### config.mk
export PLATFORM = ihp-sg13g2
export DESIGN_NAME = dec_onehot_seq_flat
export DESIGN_NICKNAME = d
export VERILOG_FILES = /design/src/rtl/dec_onehot_seq_if.sv /design/src/rtl/dec_onehot_seq.sv /design/src/flat_wrapper.sv
export SDC_FILE = /design/constraint.sdc
export NUM_CORES = 1
export LEC_CHECK = 0
export BUFFER_PORTS_ARGS = -buffer_cell sg13g2_buf_2
export CAP_MARGIN = 20
export CORE_AREA = 20 20 83 86
export DETAILED_ROUTE_END_ITERATION = 8
export DIE_AREA = 0 0 103 106
export PLACE_DENSITY = 0.65
export SKIP_CTS_REPAIR_TIMING = 1
export SYNTH_ARGS = -nofsm -noshare
export SYNTH_HDL_FRONTEND = slang
export SYNTH_SLANG_ARGS = --single-unit
export TNS_END_PERCENT = 5
### constraint.sdc
create_clock -name clk -period 1.13 [get_ports clk]
set_input_delay 0.113 -clock clk [delete_from_list [all_inputs] [get_ports clk]]
set_output_delay 0.113 -clock clk [all_outputs]
set_load 0.05 [all_outputs]
### src/rtl/dec_onehot_seq_if.sv
// dec_onehot_seq_if : control inputs and decoded select outputs of dec_onehot_seq.
// Rev 1.0
`default_nettype none

interface dec_onehot_seq_if #(
  parameter int SEL_W   = 2,
  parameter int DWELL_W = 4
);
  localparam int OUT_W = 2**SEL_W;

  logic               en;
  logic [1:0]         mode;
  logic [SEL_W-1:0]   sel;
  logic [DWELL_W-1:0] dwell;
  logic               load;
  logic [OUT_W-1:0]   y;
  logic [SEL_W-1:0]   idx;
  logic               valid;
  logic               wrap;

  modport master (
    output en, mode, sel, dwell, load,
    input  y, idx, valid, wrap
  );

  modport slave (
    input  en, mode, sel, dwell, load,
    output y, idx, valid, wrap
  );
endinterface

`default_nettype wire

### src/rtl/dec_onehot_seq.sv
// ----------------------------------------------------------------------------
// dec_onehot_seq : registered N-to-2^N one-hot decoder with direct/scan/hold modes
// Rev 1.0
// ----------------------------------------------------------------------------
`default_nettype none

module dec_onehot_seq #(
  parameter int SEL_W      = 2,
  parameter int DWELL_W    = 4,
  parameter int ACTIVE_LOW = 0
) (
  input  wire logic         clk,
  input  wire logic         rst,
  dec_onehot_seq_if.slave   bus
);
  localparam int OUT_W = 2**SEL_W;
  localparam logic [OUT_W-1:0]   C_POL     = {OUT_W{(ACTIVE_LOW != 0)}};
  localparam logic [DWELL_W-1:0] C_CNT_ONE = DWELL_W'(1);
  localparam logic [SEL_W-1:0]   C_IDX_ONE = SEL_W'(1);
  localparam logic [SEL_W-1:0]   C_IDX_MAX = '1;

  typedef enum logic [1:0] {
    MODE_OFF    = 2'b00,
    MODE_DIRECT = 2'b01,
    MODE_SCAN   = 2'b10,
    MODE_HOLD   = 2'b11
  } mode_e;

  mode_e              r_prev, w_prev_nxt;
  logic [OUT_W-1:0]   r_y, w_y_nxt;
  logic [SEL_W-1:0]   r_idx, w_idx_nxt;
  logic [DWELL_W-1:0] r_cnt, w_cnt_nxt;
  logic               r_valid, w_valid_nxt;
  logic               r_wrap, w_wrap_nxt;
  mode_e              w_mode;

  assign w_mode = mode_e'(bus.mode);

  function automatic logic [OUT_W-1:0] f_onehot(input logic [SEL_W-1:0] i_sel);
    logic [OUT_W-1:0] v_dec;
    v_dec        = '0;
    v_dec[i_sel] = 1'b1;
    return v_dec;
  endfunction

  always_ff @(posedge clk) begin
    if (rst) begin
      r_y     <= C_POL;
      r_idx   <= '0;
      r_cnt   <= '0;
      r_valid <= 1'b0;
      r_wrap  <= 1'b0;
      r_prev  <= MODE_OFF;
    end else begin
      r_y     <= w_y_nxt;
      r_idx   <= w_idx_nxt;
      r_cnt   <= w_cnt_nxt;
      r_valid <= w_valid_nxt;
      r_wrap  <= w_wrap_nxt;
      r_prev  <= w_prev_nxt;
    end
  end

  always_comb begin
    w_y_nxt     = r_y;
    w_idx_nxt   = r_idx;
    w_cnt_nxt   = r_cnt;
    w_valid_nxt = r_valid;
    w_wrap_nxt  = 1'b0;
    w_prev_nxt  = r_prev;

    if (!bus.en) begin
      // Disabled: blank the outputs but keep idx/cnt/prev so SCAN resumes in place.
      w_y_nxt     = C_POL;
      w_valid_nxt = 1'b0;
    end else begin
      w_prev_nxt = w_mode;
      case (w_mode)
        MODE_OFF: begin
          w_y_nxt     = C_POL;
          w_valid_nxt = 1'b0;
        end
        MODE_DIRECT: begin
          w_idx_nxt   = bus.sel;
          w_y_nxt     = f_onehot(bus.sel) ^ C_POL;
          w_valid_nxt = 1'b1;
        end
        MODE_SCAN: begin
          // Entry (incl. from HOLD) and load both restart; load also pre-empts a step.
          if ((r_prev != MODE_SCAN) || bus.load) begin
            w_idx_nxt = bus.sel;
            w_cnt_nxt = bus.dwell;
          end else if (r_cnt != '0) begin
            w_cnt_nxt = r_cnt - C_CNT_ONE;
          end else begin
            w_idx_nxt  = r_idx + C_IDX_ONE;
            w_cnt_nxt  = bus.dwell;
            w_wrap_nxt = (r_idx == C_IDX_MAX);
          end
          w_y_nxt     = f_onehot(w_idx_nxt) ^ C_POL;
          w_valid_nxt = 1'b1;
        end
        MODE_HOLD: begin
        end
        default: begin
        end
      endcase
    end
  end

  assign bus.y     = r_y;
  assign bus.idx   = r_idx;
  assign bus.valid = r_valid;
  assign bus.wrap  = r_wrap;

endmodule

`default_nettype wire

### src/flat_wrapper.sv
// flat-port wrapper written by rule: the top's interface ports become plain ports
module dec_onehot_seq_flat 
#(
  parameter int SEL_W      = 2,
  parameter int DWELL_W    = 4,
  parameter int ACTIVE_LOW = 0
)
  (clk, rst, bus_en, bus_mode, bus_sel, bus_dwell, bus_load, bus_y, bus_idx, bus_valid, bus_wrap);
  dec_onehot_seq_if #(.SEL_W(SEL_W), .DWELL_W(DWELL_W)) bus_i ();
  input  wire logic clk;
  input  wire logic rst;
  input wire logic [$bits(bus_i.en)-1:0] bus_en;
  input wire logic [$bits(bus_i.mode)-1:0] bus_mode;
  input wire logic [$bits(bus_i.sel)-1:0] bus_sel;
  input wire logic [$bits(bus_i.dwell)-1:0] bus_dwell;
  input wire logic [$bits(bus_i.load)-1:0] bus_load;
  output wire logic [$bits(bus_i.y)-1:0] bus_y;
  output wire logic [$bits(bus_i.idx)-1:0] bus_idx;
  output wire logic [$bits(bus_i.valid)-1:0] bus_valid;
  output wire logic [$bits(bus_i.wrap)-1:0] bus_wrap;
  assign bus_i.en = bus_en;
  assign bus_i.mode = bus_mode;
  assign bus_i.sel = bus_sel;
  assign bus_i.dwell = bus_dwell;
  assign bus_i.load = bus_load;
  assign bus_y = bus_i.y;
  assign bus_idx = bus_i.idx;
  assign bus_valid = bus_i.valid;
  assign bus_wrap = bus_i.wrap;
  dec_onehot_seq #(.SEL_W(SEL_W), .DWELL_W(DWELL_W), .ACTIVE_LOW(ACTIVE_LOW)) u_core (.clk(clk), .rst(rst), .bus(bus_i));
endmodule
==> out/results.ini, run 1 <==
[clock_tree]
tritoncts_num_sinks = 14
clock_tree.htree_level_count = 1
clk_pin_slew_ns = 0.08
cts-buffers-inserted = 3
cell_at_the_root_of_the_clock_tree = sg13g2_buf_2
tritoncts = built
cts_max_path_buffers = 2
clock_latency_reported_for_the_late_side_of_the_worst_skew_pair_ns = 0.17

[grt]
track_usage_pct = 3.95
number_of_antenna_violations_at_the_first_check_in_global_routing = 0
grt_start_max_net_pins = 9
first_global_vias = 840
global_route_total_overflow = 0
grt_first_pass_wirelength_um = 4820

[sta]
fmaxAchievable_mhz = 949
layout_min_cycle_time_ns = 1.05
pins_over_their_fanout_limit = 0
slew_violations = 0
setup_viol = 0
finalClockSkew_ns = 0.00392
min_period_over_period_pct = 93.2
rsz_0062_raised_after_global_routing = false
slew-limit-headroom_pct = 90.8
tightestPinTransition_ns = 0.231
fin_tns_setup_ns = 0
finalHoldViolCount = 0

[detailed_routing]
drt_pass1_iterations = 4
route.vias.total = 847
drt_iter0_drc = 41
post_drt_wl_per_cell_um = 20.0
drc_errors = 0
drtAntennaViolNets = 0
number_of_vias_per_cell = 5.68
routed_wl_um = 2980

[synthesis]
yosys.cell_types.count = 25
ys_ff_latch = 14
dominantRegCellSynth = sg13g2_dfrbpq_1
synth_sequential_area_ratio_pct = 42.9
synth-warning-count = 1
synthesis.area_per_instance_um2 = 14.4
syn_area_um2 = 1600
syn_inst = 111

[die]
tapcell.inserted = 0
ports_placed_on_the_boundary = 20
die_y_um = 106
num_rows = 16
die_width_um = 103
coreArea_um2 = 3770
starting_density_pct = 42.4
die-area_um2 = 10900

[final_layout]
flow.area_growth_from_synthesis_pct = 18.3
nets = 163
most-common-layout-cells = 23 x sg13g2_buf_2, 18 x sg13g2_o21ai_1, 14 x sg13g2_dfrbpq_1, 14 x sg13g2_tiehi
utilization_pct = 50.1
drive_gt1_share_pct = 20.1
antenna_cells_inserted = 0
layout_commonest_cell = sg13g2_buf_2

[min_path]
worst_hold_path_type = in2reg
worst_hold_startpoint = bus_en
hold_depth = 3

[setup_path]
cp_slowest_cell = sg13g2_dfrbpq_1
crit-reg2reg-launch = u_core.r_cnt[3]
critical_path_depth = 5
worst_r2r_path_depth = 5
cp_top_family = simple AND/OR/NAND/NOR gates
cp-startpoint = u_core.r_cnt[3]
timing.critical_path.fanout_max = 3
worstSetupEndpointType = flop
timing.critical_path.slowest_cell_delay_ns = 0.21
worst-endpoint-required_ns = 1.18
timing.critical_path.cells = nor4_2, xor2_1, mux2_2, or3_2, o21ai_1
path_buf_inv = 0
worst_ep_arrival_time_ns = 1.10
crit_path_start_kind = flop
critPathKind = reg2reg

[power_and_ir_drop]
cellPowerDensity_nw_per_um2 = 516
power.leakage_nw = 121
worst_ir_drop_vdd_v = 0.00616

[flow_run]
drv.max_cap_violation_count = 0

[place]
gpl.final_weighted_congestion = 0.504
io_buffer_count = 19
final_hpwl_from_detailed_placement_um = 2470

[run_status]
run_status = completed

-- layout make-up --
cell class | count | area, µm²
fillers | 249 | 1880
multi-input cells | 84 | 807
flip-flops and latches | 14 | 686
repair buffers | 26 | 225
tie cells | 14 | 102
inverters | 8 | 43.5
clock buffers | 3 | 27.2
-- sequential cells by signal (all words and copies together), names as in the netlist --
name and flops:
u_core.bus.wrap 1, u_core.bus.idx 2, u_core.bus.y 4, u_core.r_prev 2, u_core.r_cnt 4, u_core.bus.valid 1
-- cells in the mapped netlist (2+ instances only) --
cell type	instances	area [µm²]
sg13g2_nor2_1	10	72.6
sg13g2_nor4_1	3	32.7
sg13g2_nor3_1	3	27.2
sg13g2_buf_4	4	58.1
sg13g2_a21oi_1	12	109
sg13g2_inv_1	8	43.5
sg13g2_o21ai_1	18	163
sg13g2_and2_1	4	36.3
sg13g2_nand2b_1	4	36.3
sg13g2_nand2_1	12	87.1
sg13g2_nand4_1	3	32.7
sg13g2_dfrbpq_1	14	686
sg13g2_or2_1	2	18.1
sg13g2_or3_2	3	43.5
-- kinds of logic after synthesis --
kind of cell,after synthesis,synth area share (%)
AND/OR/NAND/NOR,48,27.6
AO/OA/AOI/OAI,32,18.5
flip-flops,14,42.9
buffers and inverters,12,6.36
XOR/XNOR,2,1.82
multiplexers,2,2.38
other,1,0.454
-- worst register-to-register path, stage delays in order, from the launching register on --
cell and delay (ns):
sg13g2_dfrbpq_1 0.21, sg13g2_nor4_2 0.19, sg13g2_xor2_1 0.10, sg13g2_mux2_2 0.16
sg13g2_or3_2 0.19, sg13g2_o21ai_1 0.09
-- through the flow --
step / hold WS, ns / setup WS [ns] / area (µm²) / total power, W / std cells
2_1_floorplan: 0.215 / 0.0811 / 1690 / 0.000802 / 124
3_3_place_gp: 0.300 / 0.119 / 1860 / 0.000840 / 146
3_5_place_dp: 0.301 / 0.0817 / 1860 / 0.000843 / 146
4_1_cts: 0.101 / 0.0713 / 1890 / 0.000991 / 149
5_1_grt: 0.109 / 0.0153 / 1890 / 0.00101 / 149
6_report: 0.121 / 0.0767 / 1890 / 0.000975 / 149
-- report_power, final --
group	internal [W]	switching (W)
Combinational	0.0000495	0.0000838
Sequential	0.000686	0.00000933
Clock	0.0000535	0.0000934
Total	0.000789	0.000187
-- layer usage --
layer	GRT usage [%]	part of all wire, %	vias to the layer above	routed length (µm)
Metal2	10.2	52	370	1540
Metal5	0	0	-	0
Metal4	0	4.3	0	129
Metal3	6.19	44	23	1310
Metal1	-	-	454	-
-- worst paths after layout --
path / endpoint / slack, ns
min reg2reg: u_core.bus.valid / 0.32
max reg2reg: u_core.bus.y[2] / 0.08
min: u_core.r_prev[0] / 0.12
max: u_core.bus.y[2] / 0.08
Note: power is estimated with default switching activity, not from simulation.
==> inputs of run 2 (changes only) <==
--- a/config.mk
+++ b/config.mk
@@ -10,7 +10,7 @@
 export CORE_AREA = 20 20 83 86
 export DETAILED_ROUTE_END_ITERATION = 8
 export DIE_AREA = 0 0 103 106
-export PLACE_DENSITY = 0.65
+export PLACE_DENSITY = 0.63
 export SKIP_CTS_REPAIR_TIMING = 1
 export SYNTH_ARGS = -nofsm -noshare
 export SYNTH_HDL_FRONTEND = slang
==> constraint.sdc (replaced) <==
create_clock -name clk -period 1 [get_ports clk]
set_input_delay 0.1 -clock clk [delete_from_list [all_inputs] [get_ports clk]]
set_output_delay 0.1 -clock clk [all_outputs]
set_load 0.05 [all_outputs]
==> run 2 against run 1 <==
The flow now finishes with violations (negative setup slack). Power is 14% higher. Register-to-register slack worse by 0.15 ns. Final cell count is 5.4% higher. Critical path type unchanged. Largest power group unchanged.
==> out/results.ini, run 2 (synthesis gave the netlist of run 1 again) <==
[run_status]
run_status = finished, violations left
failed_checks = negative setup slack

[clock_tree]
tritoncts = built
clock_latency_reported_for_the_late_side_of_the_worst_skew_pair_ns = 0.17  ; about the same
cts-buffers-inserted = 3  ; unchanged
clk_pin_slew_ns = 0.07  ; about the same
cell_at_the_root_of_the_clock_tree = sg13g2_buf_2
clock_tree.htree_level_count = 1  ; unchanged
tritoncts_num_sinks = 14  ; unchanged
cts_max_path_buffers = 2  ; unchanged

[die]
tapcell.inserted = 0  ; unchanged
ports_placed_on_the_boundary = 20  ; unchanged
starting_density_pct = 42.4  ; unchanged
die_y_um = 106  ; unchanged
coreArea_um2 = 3770  ; unchanged
die_width_um = 103  ; unchanged
die-area_um2 = 10900  ; unchanged
num_rows = 16  ; unchanged

[min_path]
worst_hold_path_type = in2reg
worst_hold_startpoint = bus_dwell[3]

[place]
gpl.final_weighted_congestion = 0.479  ; -4.9%
final_hpwl_from_detailed_placement_um = 2550  ; +3.2%
dp.cells = 153  ; +4.8%
placedInstanceArea_um2 = 1920  ; +3.4%
io_buffer_count = 19  ; unchanged

[setup_path]
crit-reg2reg-launch = u_core.r_cnt[0]
crit_path_start_kind = flop
timing.critical_path.cells = nor4_2, xor2_1, mux2_2, nand4_1, o21ai_1
worst-endpoint-required_ns = 1.04  ; -0.14 ns
cp_slowest_cell = sg13g2_dfrbpq_2
worst_ep_arrival_time_ns = 1.12  ; +0.02 ns
cp_top_family = simple AND/OR/NAND/NOR gates
timing.critical_path.fanout_max = 4  ; +1
critPathKind = reg2reg
worstSetupEndpointType = flop
timing.critical_path.slowest_cell_delay_ns = 0.21  ; about the same
path_buf_inv = 0  ; unchanged
cp-startpoint = u_core.r_cnt[0]

[final_layout]
most-common-layout-cells = 23 x sg13g2_buf_2, 18 x sg13g2_o21ai_1, 14 x sg13g2_tiehi
layout_commonest_cell = sg13g2_buf_2
finish.cell_count_without_fillers = 157  ; +5.4%
flow.area_growth_from_synthesis_pct = 25.5
drive_gt1_share_pct = 25.5  ; +5.3 points
final_area_um2 = 2010  ; +6.1%
antenna_cells_inserted = 0  ; unchanged
nets = 171  ; +4.9%
layout.filler_cells = 244  ; -2.0%

[detailed_routing]
routed_wl_um = 3090  ; +4.0%
drt_pass1_iterations = 4  ; unchanged
post_drt_wl_per_cell_um = 19.7  ; -1.3%
drtAntennaViolNets = 0  ; unchanged
number_of_vias_per_cell = 5.39  ; -5.2%
route.vias.total = 846  ; -0.12%
drt_iter0_drc = 44  ; +7.3%
drc_errors = 0  ; unchanged

[sta]
fin_tns_setup_ns = -0.261  ; -0.261 ns
setup_viol = 5  ; +5
worst_hold_slack_ns = 0.112  ; -0.00895 ns
finalHoldViolCount = 0  ; unchanged
worst_slack_setup_final_ns = -0.0743  ; -0.151 ns
slew_violations = 0  ; unchanged
finalClockSkew_ns = 0.00199  ; -0.00192 ns
pins_over_their_fanout_limit = 0  ; unchanged
slew-limit-headroom_pct = 88.8  ; -2.0 points
fmaxAchievable_mhz = 931  ; -2.0%
tightestPinTransition_ns = 0.282  ; +0.0510 ns
min_period_over_period_pct = 107  ; +14 points
layout_min_cycle_time_ns = 1.07  ; +0.0210 ns
rsz_0062_raised_after_global_routing = true

[flow_run]
drv.max_cap_violation_count = 0  ; unchanged

[grt]
number_of_antenna_violations_at_the_first_check_in_global_routing = 0  ; unchanged
track_usage_pct = 4.20  ; +0.25 points
first_global_vias = 853  ; +1.5%
grt_start_max_net_pins = 9  ; unchanged
grt_first_pass_wirelength_um = 5060  ; +4.9%
global_route_total_overflow = 0  ; unchanged

[power_and_ir_drop]
comb_power_share_pct = 14.9  ; +1.2 points
cell_internal_pwr_w = 0.000901  ; +14%
total_power_consumption_of_the_routed_design_w = 0.00112  ; +14%
cellPowerDensity_nw_per_um2 = 556  ; +7.7%
pwr-share-clk_pct = 14.5  ; -0.6 points
worst_ir_drop_vdd_v = 0.00261  ; -58%
power_frac_seq_pct = 70.6  ; -0.7 points
power.leakage_nw = 115  ; -5.0%
switching_share_pct = 19.2  ; +0.060 points
switching_power_w = 0.000214  ; +15%

==> run 2: changes by cell type in the layout (fill, tap and decap cells not counted), sizes merged <==
cell and delta:
buf +8
==> run 2: final timing paths <==
path | cells past startpoint | end | slack [ns]
worst max-delay path | 5 | u_core.bus.y[1] | -0.07
worst min-delay path | 3 | u_core.r_cnt[3] | 0.11
worst max register to register | 5 | u_core.bus.y[1] | -0.07
worst min register to register | 2 | u_core.bus.valid | 0.32
==> run 2: layer usage <==
metal	vias up	part of all wire [%]	routed length, µm	track usage (%)
Metal5	-	0	0	0
Metal4	0	2.3	70	0
Metal3	14	41	1260	5.92
Metal2	361	57	1760	11.8
Metal1	471	-	-	-
==> run 2: worst reg2reg max path, stage by stage, from the launching register on <==
cell	delay (ns)
sg13g2_dfrbpq_2	0.21
sg13g2_nor4_2	0.20
sg13g2_xor2_1	0.14
sg13g2_mux2_2	0.13
sg13g2_nand4_1	0.16
sg13g2_o21ai_1	0.11
==> run 2: power groups by stage <==
stage,logic [W],clock network (W),registers [W]
after global placement,0.000156,0,0.000800
after floorplan,0.0000860,0,0.000820
after global routing,0.000183,0.000193,0.000786
final,0.000166,0.000162,0.000788
after detailed placement,0.000157,0,0.000801
after CTS,0.000158,0.000173,0.000784
==> run 2: area by class of cell <==
type / instances / area [µm²] / area share [%]
Clock buffer: 3 / 27.2 / 1.36
Inverter: 8 / 43.5 / 2.17
Multi-Input combinational cell: 84 / 847 / 42.2
Sequential cell: 14 / 689 / 34.4
Tie cell: 14 / 102 / 5.06
Timing Repair Buffer: 34 / 298 / 14.8
==> run 2: stage by stage <==
stage / util, % / worst slack (ns)
3_3_place_gp: 51.0 / -0.00323
4_1_cts: 51.7 / -0.0821
2_1_floorplan: - / -0.0235
3_5_place_dp: 51.0 / -0.0535
6_report: 53.2 / -0.0743
5_1_grt: 53.2 / -0.155
